<file path="src/rtl/sine_rom_pkg.sv">
// -----------------------------------------------------------------------------
// sine_rom_pkg
// Shared constants and types for the 64-word signed sine ROM.
//   SINE_ADDR_W / SINE_DATA_W / SINE_DEPTH : geometry of the full-period table
//   sine_sample_t : signed 32-bit two's-complement sample
//   sine_addr_t   : 6-bit word index into the full period
//   sine_qidx_t   : 5-bit index into the quarter-wave table (0..16)
// -----------------------------------------------------------------------------
package sine_rom_pkg;

    localparam int SINE_ADDR_W = 6;
    localparam int SINE_DATA_W = 32;
    localparam int SINE_DEPTH  = 64;
    localparam int SINE_QIDX_W = 5;

    typedef logic signed [SINE_DATA_W-1:0] sine_sample_t;
    typedef logic        [SINE_ADDR_W-1:0] sine_addr_t;
    typedef logic        [SINE_QIDX_W-1:0] sine_qidx_t;

endpackage

</file>
<file path="src/rtl/sine_quarter_lut.sv">
// -----------------------------------------------------------------------------
// sine_quarter_lut
// Combinational 17-entry first-quarter sine table:
//   sample = round((2^31-1) * sin(2*pi*idx/64)), idx = 0..16.
// Ports:
//   idx    : in  5-bit quarter index (0..16; larger values return 0)
//   sample : out signed 32-bit non-negative sample
// -----------------------------------------------------------------------------
module sine_quarter_lut
    import sine_rom_pkg::*;
(
    input  sine_qidx_t   idx,
    output sine_sample_t sample
);

    always_comb begin
        sample = '0;
        case (idx)
            5'd0:    sample = 32'sh0000_0000;
            5'd1:    sample = 32'sh0C8B_D35E;
            5'd2:    sample = 32'sh18F8_B83C;
            5'd3:    sample = 32'sh2528_0C5D;
            5'd4:    sample = 32'sh30FB_C54D;
            5'd5:    sample = 32'sh3C56_BA70;
            5'd6:    sample = 32'sh471C_ECE6;
            5'd7:    sample = 32'sh5133_CC94;
            5'd8:    sample = 32'sh5A82_7999;
            5'd9:    sample = 32'sh62F2_01AC;
            5'd10:   sample = 32'sh6A6D_98A3;
            5'd11:   sample = 32'sh70E2_CBC5;
            5'd12:   sample = 32'sh7641_AF3C;
            5'd13:   sample = 32'sh7A7D_055A;
            5'd14:   sample = 32'sh7D8A_5F3F;
            5'd15:   sample = 32'sh7F62_368E;
            5'd16:   sample = 32'sh7FFF_FFFF;
            default: sample = '0;
        endcase
    end

endmodule

</file>
<file path="src/rtl/sine_rom64.sv">
// -----------------------------------------------------------------------------
// sine_rom64
// Synchronous 64 x 32 read-only table holding one full period of a signed
// sine wave, built from a quarter-wave table plus quadrant folding.
// Ports:
//   clk     : in  system clock, rising edge
//   rst     : in  synchronous active-high reset; clears data (and valid)
//   address : in  6-bit word index 0..63
//   en      : in  read enable; data updates one clock after en=1
//   valid   : out en delayed one clock (only with SINE_ROM_VALID_EN defined)
//   data    : out registered signed sample, holds while en=0
// Build option: define SINE_ROM_VALID_EN to add the valid output.
// Only the default ADDR_WIDTH=6 / DATA_WIDTH=32 geometry is supported.
// -----------------------------------------------------------------------------
module sine_rom64
    import sine_rom_pkg::*;
#(
    parameter int ADDR_WIDTH = 6,
    parameter int DATA_WIDTH = 32
) (
    input  logic                         clk,
    input  logic                         rst,
    input  logic        [ADDR_WIDTH-1:0] address,
    input  logic                         en,
`ifdef SINE_ROM_VALID_EN
    output logic                         valid,
`endif
    output logic signed [DATA_WIDTH-1:0] data
);

    // Negation cannot overflow: the table magnitude never exceeds 2^31-1,
    // so 0x80000000 is never produced.
    function automatic sine_sample_t negate_sample(input sine_sample_t s);
        return -s;
    endfunction

    sine_addr_t   addr_p0;
    logic [1:0]   quad_p0;
    logic [3:0]   sub_p0;
    sine_qidx_t   qidx_p0;
    sine_sample_t mag_p0;
    sine_sample_t sample_p0;

    // Stage p0: quadrant folding onto the first quarter wave
    assign addr_p0 = address;
    assign quad_p0 = addr_p0[5:4];
    assign sub_p0  = addr_p0[3:0];

    // Quadrants 1 and 3 run the quarter wave backwards (sin(pi - x)).
    assign qidx_p0 = quad_p0[0] ? (5'd16 - {1'b0, sub_p0}) : {1'b0, sub_p0};

    sine_quarter_lut u_quarter_lut (
        .idx    (qidx_p0),
        .sample (mag_p0)
    );

    // Quadrants 2 and 3 are the negative half period.
    assign sample_p0 = quad_p0[1] ? negate_sample(mag_p0) : mag_p0;

    // Stage p1: registered output sample
    sine_sample_t data_p1 = '0;

    always_ff @(posedge clk) begin
        if (rst) begin
            data_p1 <= '0;
        end else if (en) begin
            data_p1 <= sample_p0;
        end
    end

    assign data = data_p1;

`ifdef SINE_ROM_VALID_EN
    logic vld_p1 = 1'b0;

    always_ff @(posedge clk) begin
        if (rst) begin
            vld_p1 <= 1'b0;
        end else begin
            vld_p1 <= en;
        end
    end

    assign valid = vld_p1;
`endif

endmodule

</file>
<file path="config.mk">
export PLATFORM = asap7
export DESIGN_NAME = sine_rom64
export DESIGN_NICKNAME = d
export VERILOG_FILES = /design/src/rtl/sine_rom_pkg.sv /design/src/rtl/sine_quarter_lut.sv /design/src/rtl/sine_rom64.sv
export SDC_FILE = /design/constraint.sdc
export NUM_CORES = 1
export LEC_CHECK = 0
export BUFFER_PORTS_ARGS = -buffer_cell BUFx2_ASAP7_75t_R
export CORE_MARGIN = 3
export CORE_UTILIZATION = 61
export CORNER = TC
export CTS_CLUSTER_DIAMETER = 25
export DETAILED_ROUTE_END_ITERATION = 7
export HOLD_SLACK_MARGIN = 10.0
export PLACE_DENSITY = 0.84
export SLEW_MARGIN = 15
export SYNTH_ARGS = -nofsm -noshare
export SYNTH_HDL_FRONTEND = slang
export SYNTH_SLANG_ARGS = --single-unit
</file>
<file path="constraint.sdc">
# times in ps, capacitances in fF
create_clock -name clk -period 295 [get_ports clk]
set_input_delay 29.5 -clock clk [delete_from_list [all_inputs] [get_ports clk]]
set_output_delay 29.5 -clock clk [all_outputs]
set_load 2 [all_outputs]
</file>
Yosys cells after proc, flatten, opt, wreduce, memory -nomap -nowiden:

Memory sizes are Yosys's and may differ from the RTL's.
Index checks and enable logic that the tools add are counted.
W data, S select, Z words.

* $add $sub $neg: 2
* mux-type cells: 2

Operators with widths (count)
* $mux W32: 1
* $neg A32 Y32: 1
* $mux W5: 1
* $sub A5 B4 Y5 const A: 1

* bits in registers: 32
* memory bits (read-only): 992
* output and inout bits: 32
* memories: 1

Memories
* (name not given): words 32, width 31, rd ports 1, clocked after Yosys merged registers in 0, write ports 0, line sine_quarter_lut.sv:18 `case (idx)`

Depth between registers and ports, before layout:

Gate-level depths: netlist of run 1.
An unclocked memory read counts as a cell.

* depth after elaboration: 5
* depth in mapped cells: 8

By module:

From an unflattened synthesis of run 1, not the netlist that was laid out.

* cells, all modules: 454
* area, all modules: 49.193 sq um

By module, submodules not included
* sine_rom64: times used 1, cells each 297, area each 34.146 sq um, sequential area each 9.331 sq um
* sine_quarter_lut: times used 1, cells each 157, area each 15.047 sq um, sequential area each 0.000 sq um

Worst setup path after synthesis of run 1:

No wires, ideal clock.

* path kind: input port to flip-flop
* start point: input port address[3]
* end point: register data_p1[20] (netlist: data[20])
* setup time: 20.2 ps
* arrival: 226.3 ps
* required time: 274.8 ps
* slack: 48.5 ps
* stages: 7
* path through: BUFx4f OR5x1 AND2x4 NAND2x1 BUFx3 OR4x1 OA211x2

* cells in the longest elaborated chain, start to end: 5

RTL lines
* start, declared: line sine_rom64.sv:23 `input logic [ADDR_WIDTH-1:0] address,`
* $sub A5 B4 Y5: line sine_rom64.sv:50 `assign qidx_p0 = quad_p0[0] ? (5'd16 - {1'b0, sub_p0}) : {1'b0, sub_p0};`
* $mux W5 (*): line sine_rom64.sv:50
* $mem_v2 Z32 W31 (*)
* $neg A32 Y32: line sine_rom64.sv:34 `return -s;`
* $mux W32 (*): line sine_rom64.sv:58 `assign sample_p0 = quad_p0[1] ? negate_sample(mag_p0) : mag_p0;`
* end signal, assigned: line sine_rom64.sv:67 `data_p1 <= sample_p0;`
* end, declared: line sine_rom64.sv:61 `sine_sample_t data_p1 = '0;`

Every way passes the cells marked *; elsewhere a longest branch is shown, timed or not.
A chain may end at the register's enable or synchronous reset.

Worst setup path in the final report of run 1:

* start point: input port address[1]
* end point: register data_p1[23] (netlist: data[23])

Same word-level chain as after synthesis.

==> flow_summary.toml, run 1 <==
[worst_setup_path]
cp.required_ps = 336
endpoint_kind = "flip-flop"
start_kind = "primary input"
rr_startpoint = "data[12]"
path_class = "in -> reg"
path_max_fanout = 22
rr_worst_depth = 3
cp_data_arrival_time_ps = 268
reg2reg_slack_ps = 169
worst_r2r_endpoint = "data[12]"

[final_layout]
largest_register_ffs = 32
diodes = 0
seqCellArea_um2 = 9.33
syn_to_final_growth_pct = 8.77
final_common_cell = "AO21x1"
drive_above_1_share = 0.385
finalNonFillerCells = 549
fin_nets = 491
multiInputGateArea_um2 = 37.8
nFillCells = 462
design_area_um2 = 57.3
final_cell_mix = "49 x AO21x1, 47 x BUFx2, 43 x INVx1, 34 x NAND2x1"

[global_routing]
grt_start_max_net_pins = 33
grt_usage = 0.0649
grt_pass1_wl_um = 2010
gr-total-overflow = 0
grt_pass1_vias = 3890

[place]
dp_cells = 540
placed_area_um2 = 56.6
routabilityCongestion = 0.627
hpwl_um = 983
place_ws_ps = 13.4
numPortBuffers = 40

[synth]
synthArstFlopShare = 0
yosysWarnings = 1
synth_ff_type = "DFFHQNx1"
avgSynthCellArea_um2 = 0.115
synth_seq_cells = 32
synth_nets = 468
synth_top_area_frac = 0.177
synth_top_area_cell = "DFFHQNx1"
yosys-top-cells-area = "DFFHQNx1 18%, AO21x1 8.1%, OA21x2 6.2%"
synthesis.area_um2 = 52.7
synth_cell_types = 40
netlist_instances = 459
ys_seq_area_frac = 0.177

[power_and_ir_drop]
power_mw = 0.420
p_switching_mw = 0.155
power_frac_clock = 0.196
power.density_nw_per_um2 = 7330
cell_internal_pwr_mw = 0.265
p_sw_frac = 0.370
ir_drop_uv = 2130
p_seq_frac = 0.350
comb_power_share = 0.454
p_leak_nw = 43.8

[min_path]
worstHoldPathCells = 3
hp-class = "in -> reg"
min_to = "data[0]"
hp-start = "rst"

[floorplan]
die_y_um = 15.3
start_util = 0.641
die-area_um2 = 234
die_x_um = 15.3
row_count = 33
ios = 41
core_area_um2 = 82.3

[sta]
worstMarginPinSlew_ps = 108
period_minus_slack_ps = 226
skew_ps = 0
setup_violations = 0
slew_headroom = 0.663
final_max_slew_viol_count = 0
rsz0062_at_grt = "false"
fmax_mhz = 4420
finalSetupTns_ps = 0
hold_viol = 0
fin_ws_ps = 68.6
fin_crit_sh = 0.767

[detailed_routing]
dr_wl_m4_um = 176
firstDrtPassIters = 4
num_vias = 4544
drcViolationCount = 0
wire_per_inst_um = 2.37
ant_nets = 0
m3_length_um = 652
wl_m2_um = 434
routed_wl_um = 1300
drt_iter0_markers = 206
viasPerCell = 8.28

[outcome]
outcome = "complete, no violations"

[clocking]
clk_latency_ps = 53
cts_buffer_depth = 2
htreeDepth = 2
path_clk_slew_ps = 32
cts.sinks = 32
cts_tree = "done"
root_buffer = "BUFx2"
cts_resized = 0
cts_buffers = 5

[job]
drv_cap = 0
## routing by layer
layer | track usage | vias to the layer above | part of all wire
M1 | - | 1706 | -
M7 | 0 | - | 0
M5 | 0.0150 | 0 | 0.028
M6 | 0 | 0 | 0
M3 | 0.136 | 413 | 0.50
M2 | 0.142 | 2382 | 0.33
M4 | 0.0180 | 43 | 0.14
## kinds of logic (layout without fill, tap and decap cells)
kind of cell | after synthesis | count (layout) | synth area share
xor+xnor | 11 | 11 | 0.0335
fa+ha+maj | 4 | 4 | 0.00996
simple gates | 135 | 135 | 0.240
flops | 32 | 32 | 0.177
compound gates | 186 | 186 | 0.434
buf+inv | 91 | 115 | 0.106
## worst max-delay path: stages
cell,delay [ps]
BUFx2,34
INVx1,40
BUFx6f,38
OA221x2,40
OA222x2,32
XNOR2x2,29
OA21x2,20
## what timing repair did
action                                 in CTS  in global routing
setup buffers                               0                  0
hold buffers                                1                  0
endpoints found under the hold margin       2                  0
## worst max-delay path by stage
stage	from	to	cells after the start	slack [ps]
global route	address[2]	data[16]	7	69
floorplan	address[3]	data[20]	7	49
global placement	address[3]	data[1]	8	16
finish	address[1]	data[23]	7	69
CTS	address[1]	data[23]	7	75
detailed placement	address[1]	data[23]	7	13
## power groups by stage
stage	clock network (mW)	logic, mW	registers, mW
6_report	0.0824	0.191	0.147
4_1_cts	0.0820	0.190	0.147
3_5_place_dp	0	0.189	0.153
5_1_grt	0.0861	0.198	0.148
3_3_place_gp	0	0.187	0.152
2_1_floorplan	0	0.156	0.152
## synthesized netlist by cell type (all sizes together) (4+ instances only)
cell type and n:
AO21 49, OA21 32, BUF 48, OR4 5
AO32 10, INV 43, OA211 23, XNOR2 10
NAND2 34, OR2 9, AOI21 9, AO31 4
DFFHQN 32, AND4 5, AO221 14, AND2 22
OAI21 10, MAJ 4, OR3 23, AOI211 17
NOR2 20, AND3 8, NOR3 5
## per-stage QoR
| stage | util | hold slack (ps) |
|---|---|---|
| 2_1_floorplan | - | 56.1 |
| 3_3_place_gp | 0.687 | 57.9 |
| 3_5_place_dp | 0.687 | 57.5 |
| 4_1_cts | 0.697 | 20.5 |
| 5_1_grt | 0.697 | 19.7 |
| 6_report | 0.697 | 19.7 |
## layout make-up
class	instances	area share
multi-input combinational	336	0.659
tap	66	0.0336
clock buffer	7	0.0112
timing repair buffer	64	0.0994
inverter	43	0.0328
sequential	32	0.163
clock inverter	1	0.00127
Note: power is estimated with default switching activity, not from simulation.
==> inputs of run 2 (changes only) <==
--- a/config.mk
+++ b/config.mk
@@ -5,14 +5,15 @@
 export SDC_FILE = /design/constraint.sdc
 export NUM_CORES = 1
 export LEC_CHECK = 0
+export ABC_AREA = 1
 export BUFFER_PORTS_ARGS = -buffer_cell BUFx2_ASAP7_75t_R
 export CORE_MARGIN = 3
-export CORE_UTILIZATION = 61
+export CORE_UTILIZATION = 53
 export CORNER = TC
 export CTS_CLUSTER_DIAMETER = 25
 export DETAILED_ROUTE_END_ITERATION = 7
 export HOLD_SLACK_MARGIN = 10.0
-export PLACE_DENSITY = 0.84
+export PLACE_DENSITY = 0.78
 export SLEW_MARGIN = 15
 export SYNTH_ARGS = -nofsm -noshare
 export SYNTH_HDL_FRONTEND = slang
==> constraint.sdc (replaced) <==
# times in ps, capacitances in fF
create_clock -name clk -period 200 [get_ports clk]
set_input_delay 20 -clock clk [delete_from_list [all_inputs] [get_ports clk]]
set_output_delay 20 -clock clk [all_outputs]
set_load 2 [all_outputs]
==> run 2 against run 1 <==
Compared with the run above: clock power rose by 46%; synthesized area fell by 24%; first-iteration DRC count down 62%; sequential cell count unchanged; combinational power is 100% higher; utilization rose by 4.0 points; die area fell by 7.4%; register-to-register slack got worse by 120 ps; non-clock buffer count up 53; the flow now finishes with violations (negative setup slack); total power increased by 73%; synthesized cell count fell by 19%; largest cell class unchanged.
==> flow_summary.toml, run 2 <==
[global_routing]
grt_usage = 0.0525
grt_pass1_wl_um = 1520
grt_start_max_net_pins = 24
gr-total-overflow = 0
grt_pass1_vias = 3149

[synth]
synth_cell_types = 24
yosys-top-cells-area = "DFFHQNx1 23%, AOI21x1 12%, AO21x1 9.6%"
synth_top_area_frac = 0.232
synth_nets = 381
synth_ff_type = "DFFHQNx1"
netlist_instances = 372
synthTopCellsByCount = "56 x INVx1, 44 x AO21x1, 43 x AOI21x1, 40 x NOR2x1, 37 x NAND2x1"
yosysWarnings = 1
post-synth-top-count-cell = "INVx1"
synth_seq_cells = 32
avgSynthCellArea_um2 = 0.108
ys_seq_area_frac = 0.232
synthesis.area_um2 = 40.3
synth_top_area_cell = "DFFHQNx1"
synthArstFlopShare = 0

[clocking]
cts_tree = "done"
root_buffer = "BUFx2"
clk_latency_ps = 50
cts.sinks = 32
path_clk_slew_ps = 33
htreeDepth = 2
cts_buffers = 5
cts_buffer_depth = 2

[power_and_ir_drop]
power_mw = 0.727
power.density_nw_per_um2 = 13600
ir_drop_uv = 3190
p_leak_nw = 46.3

[outcome]
violations = "negative setup slack"
outcome = "finished, violations left"

[sta]
fmax_mhz = 4570
finalSetupTns_ps = -285
setup_violations = 27
hold_viol = 0
period_minus_slack_ps = 219
fin_crit_sh = 1.09
skew_ps = 0
rsz0062_at_grt = "true"
worstMarginPinSlew_ps = 64.8
fin_ws_ps = -18.9
final_max_slew_viol_count = 0
slew_headroom = 0.797

[final_layout]
largest_register_ffs = 32
drive_above_1_share = 0.421
final_common_cell = "BUFx3"
diodes = 0
syn_to_final_growth_pct = 33.0
fin_nets = 481
final_cell_mix = "57 x BUFx3, 49 x INVx1, 44 x BUFx2, 43 x AOI21x1, 42 x AO21x1"
final_util = 0.737

[detailed_routing]
num_vias = 3393
viasPerCell = 6.34
drt_iter0_markers = 79
drcViolationCount = 0
routed_wl_um = 940
firstDrtPassIters = 4
ant_nets = 0
wire_per_inst_um = 1.76

[job]
drv_cap = 0

[min_path]
hp-class = "in -> reg"

[worst_setup_path]
cp.required_ps = 237
path_max_fanout = 5
cp_data_arrival_time_ps = 256
endpoint_kind = "flip-flop"
start_kind = "primary input"
path_class = "in -> reg"

[place]
hpwl_um = 761
numPortBuffers = 40
routabilityCongestion = 0.537

[floorplan]
die_y_um = 14.7
row_count = 31
die-area_um2 = 217
die_x_um = 14.7
start_util = 0.554
core_area_um2 = 72.8
ios = 41
## run 2: what timing repair did
| item | 4_1_cts | 5_1_grt |
|---|---|---|
| cloned | 1 | 1 |
| hold endpoints to repair | 1 | 0 |
| pin swaps | 26 | 22 |
| resized for setup | 34 | 10 |
| setup buffers | 9 | 4 |
| endpoints found under the setup margin | 31 | 30 |
| hold buffers | 1 | 0 |
## run 2: through the flow
stage | area, um2 | hold WS [ps] | setup WS, ps | cells
floorplan | 41.3 | 29.2 | -67.5 | 372
global placement | 49.7 | 66.1 | -81.5 | 512
detailed placement | 49.7 | 66.2 | -88.7 | 512
CTS | 52.7 | 15.2 | -11.7 | 531
global route | 53.6 | 13.8 | -22.7 | 535
finish | 53.6 | 14.9 | -18.9 | 535
## run 2: area by class of cell
cell class | instances | area, um2
clock buffers | 7 | 0.642
repair buffers | 117 | 11.3
inverters | 59 | 2.83
well taps | 62 | 1.81
fillers | 371 | 19.2
clock inverters | 1 | 0.0729
flip-flops and latches | 32 | 9.33
multi-input cells | 257 | 27.6
## run 2: critical path, stage by stage
cell	delay, ps
BUFx12f	13
OAI21x1	19
OAI21x1	39
NOR2x1	37
NOR2x1	35
NOR2x1	22
AOI21x1	23
BUFx6f	23
OAI21x1	10
AOI21x1	12
## run 2: cell families (layout without fill, tap and decap cells)
family | after synthesis | in the layout | share of synthesized area
AO/OA/AOI/OAI | 135 | 135 | 0.355
AND/OR/NAND/NOR | 114 | 114 | 0.261
XOR/XNOR | 8 | 8 | 0.0318
buffers and inverters | 83 | 184 | 0.120
flip-flops | 32 | 32 | 0.232
## run 2: per-layer routing
layer | track usage | wire (um)
M4 | 0.0134 | 78
M7 | 0 | 0
M6 | 0 | 0
M3 | 0.115 | 487
M2 | 0.112 | 349
M5 | 0.0110 | 24
## run 2: path summary, 6_finish.rpt
| kind | startpoint | to | slack [ps] | cells after the start |
|---|---|---|---|---|
| worst max register to register | data[7] | data[7] | 51 | 5 |
| worst min register to register | data[4] | data[4] | 65 | 2 |
| worst max-delay path | address[4] | data[3] | -19 | 10 |
| worst min-delay path | rst | data[30] | 15 | 4 |
## run 2: report_power, final
part	internal [mW]	switching, mW	total (mW)
combinational	0.181	0.203	0.384
clock	0.0531	0.0672	0.120
sequential	0.215	0.00771	0.223
total	0.449	0.278	0.727
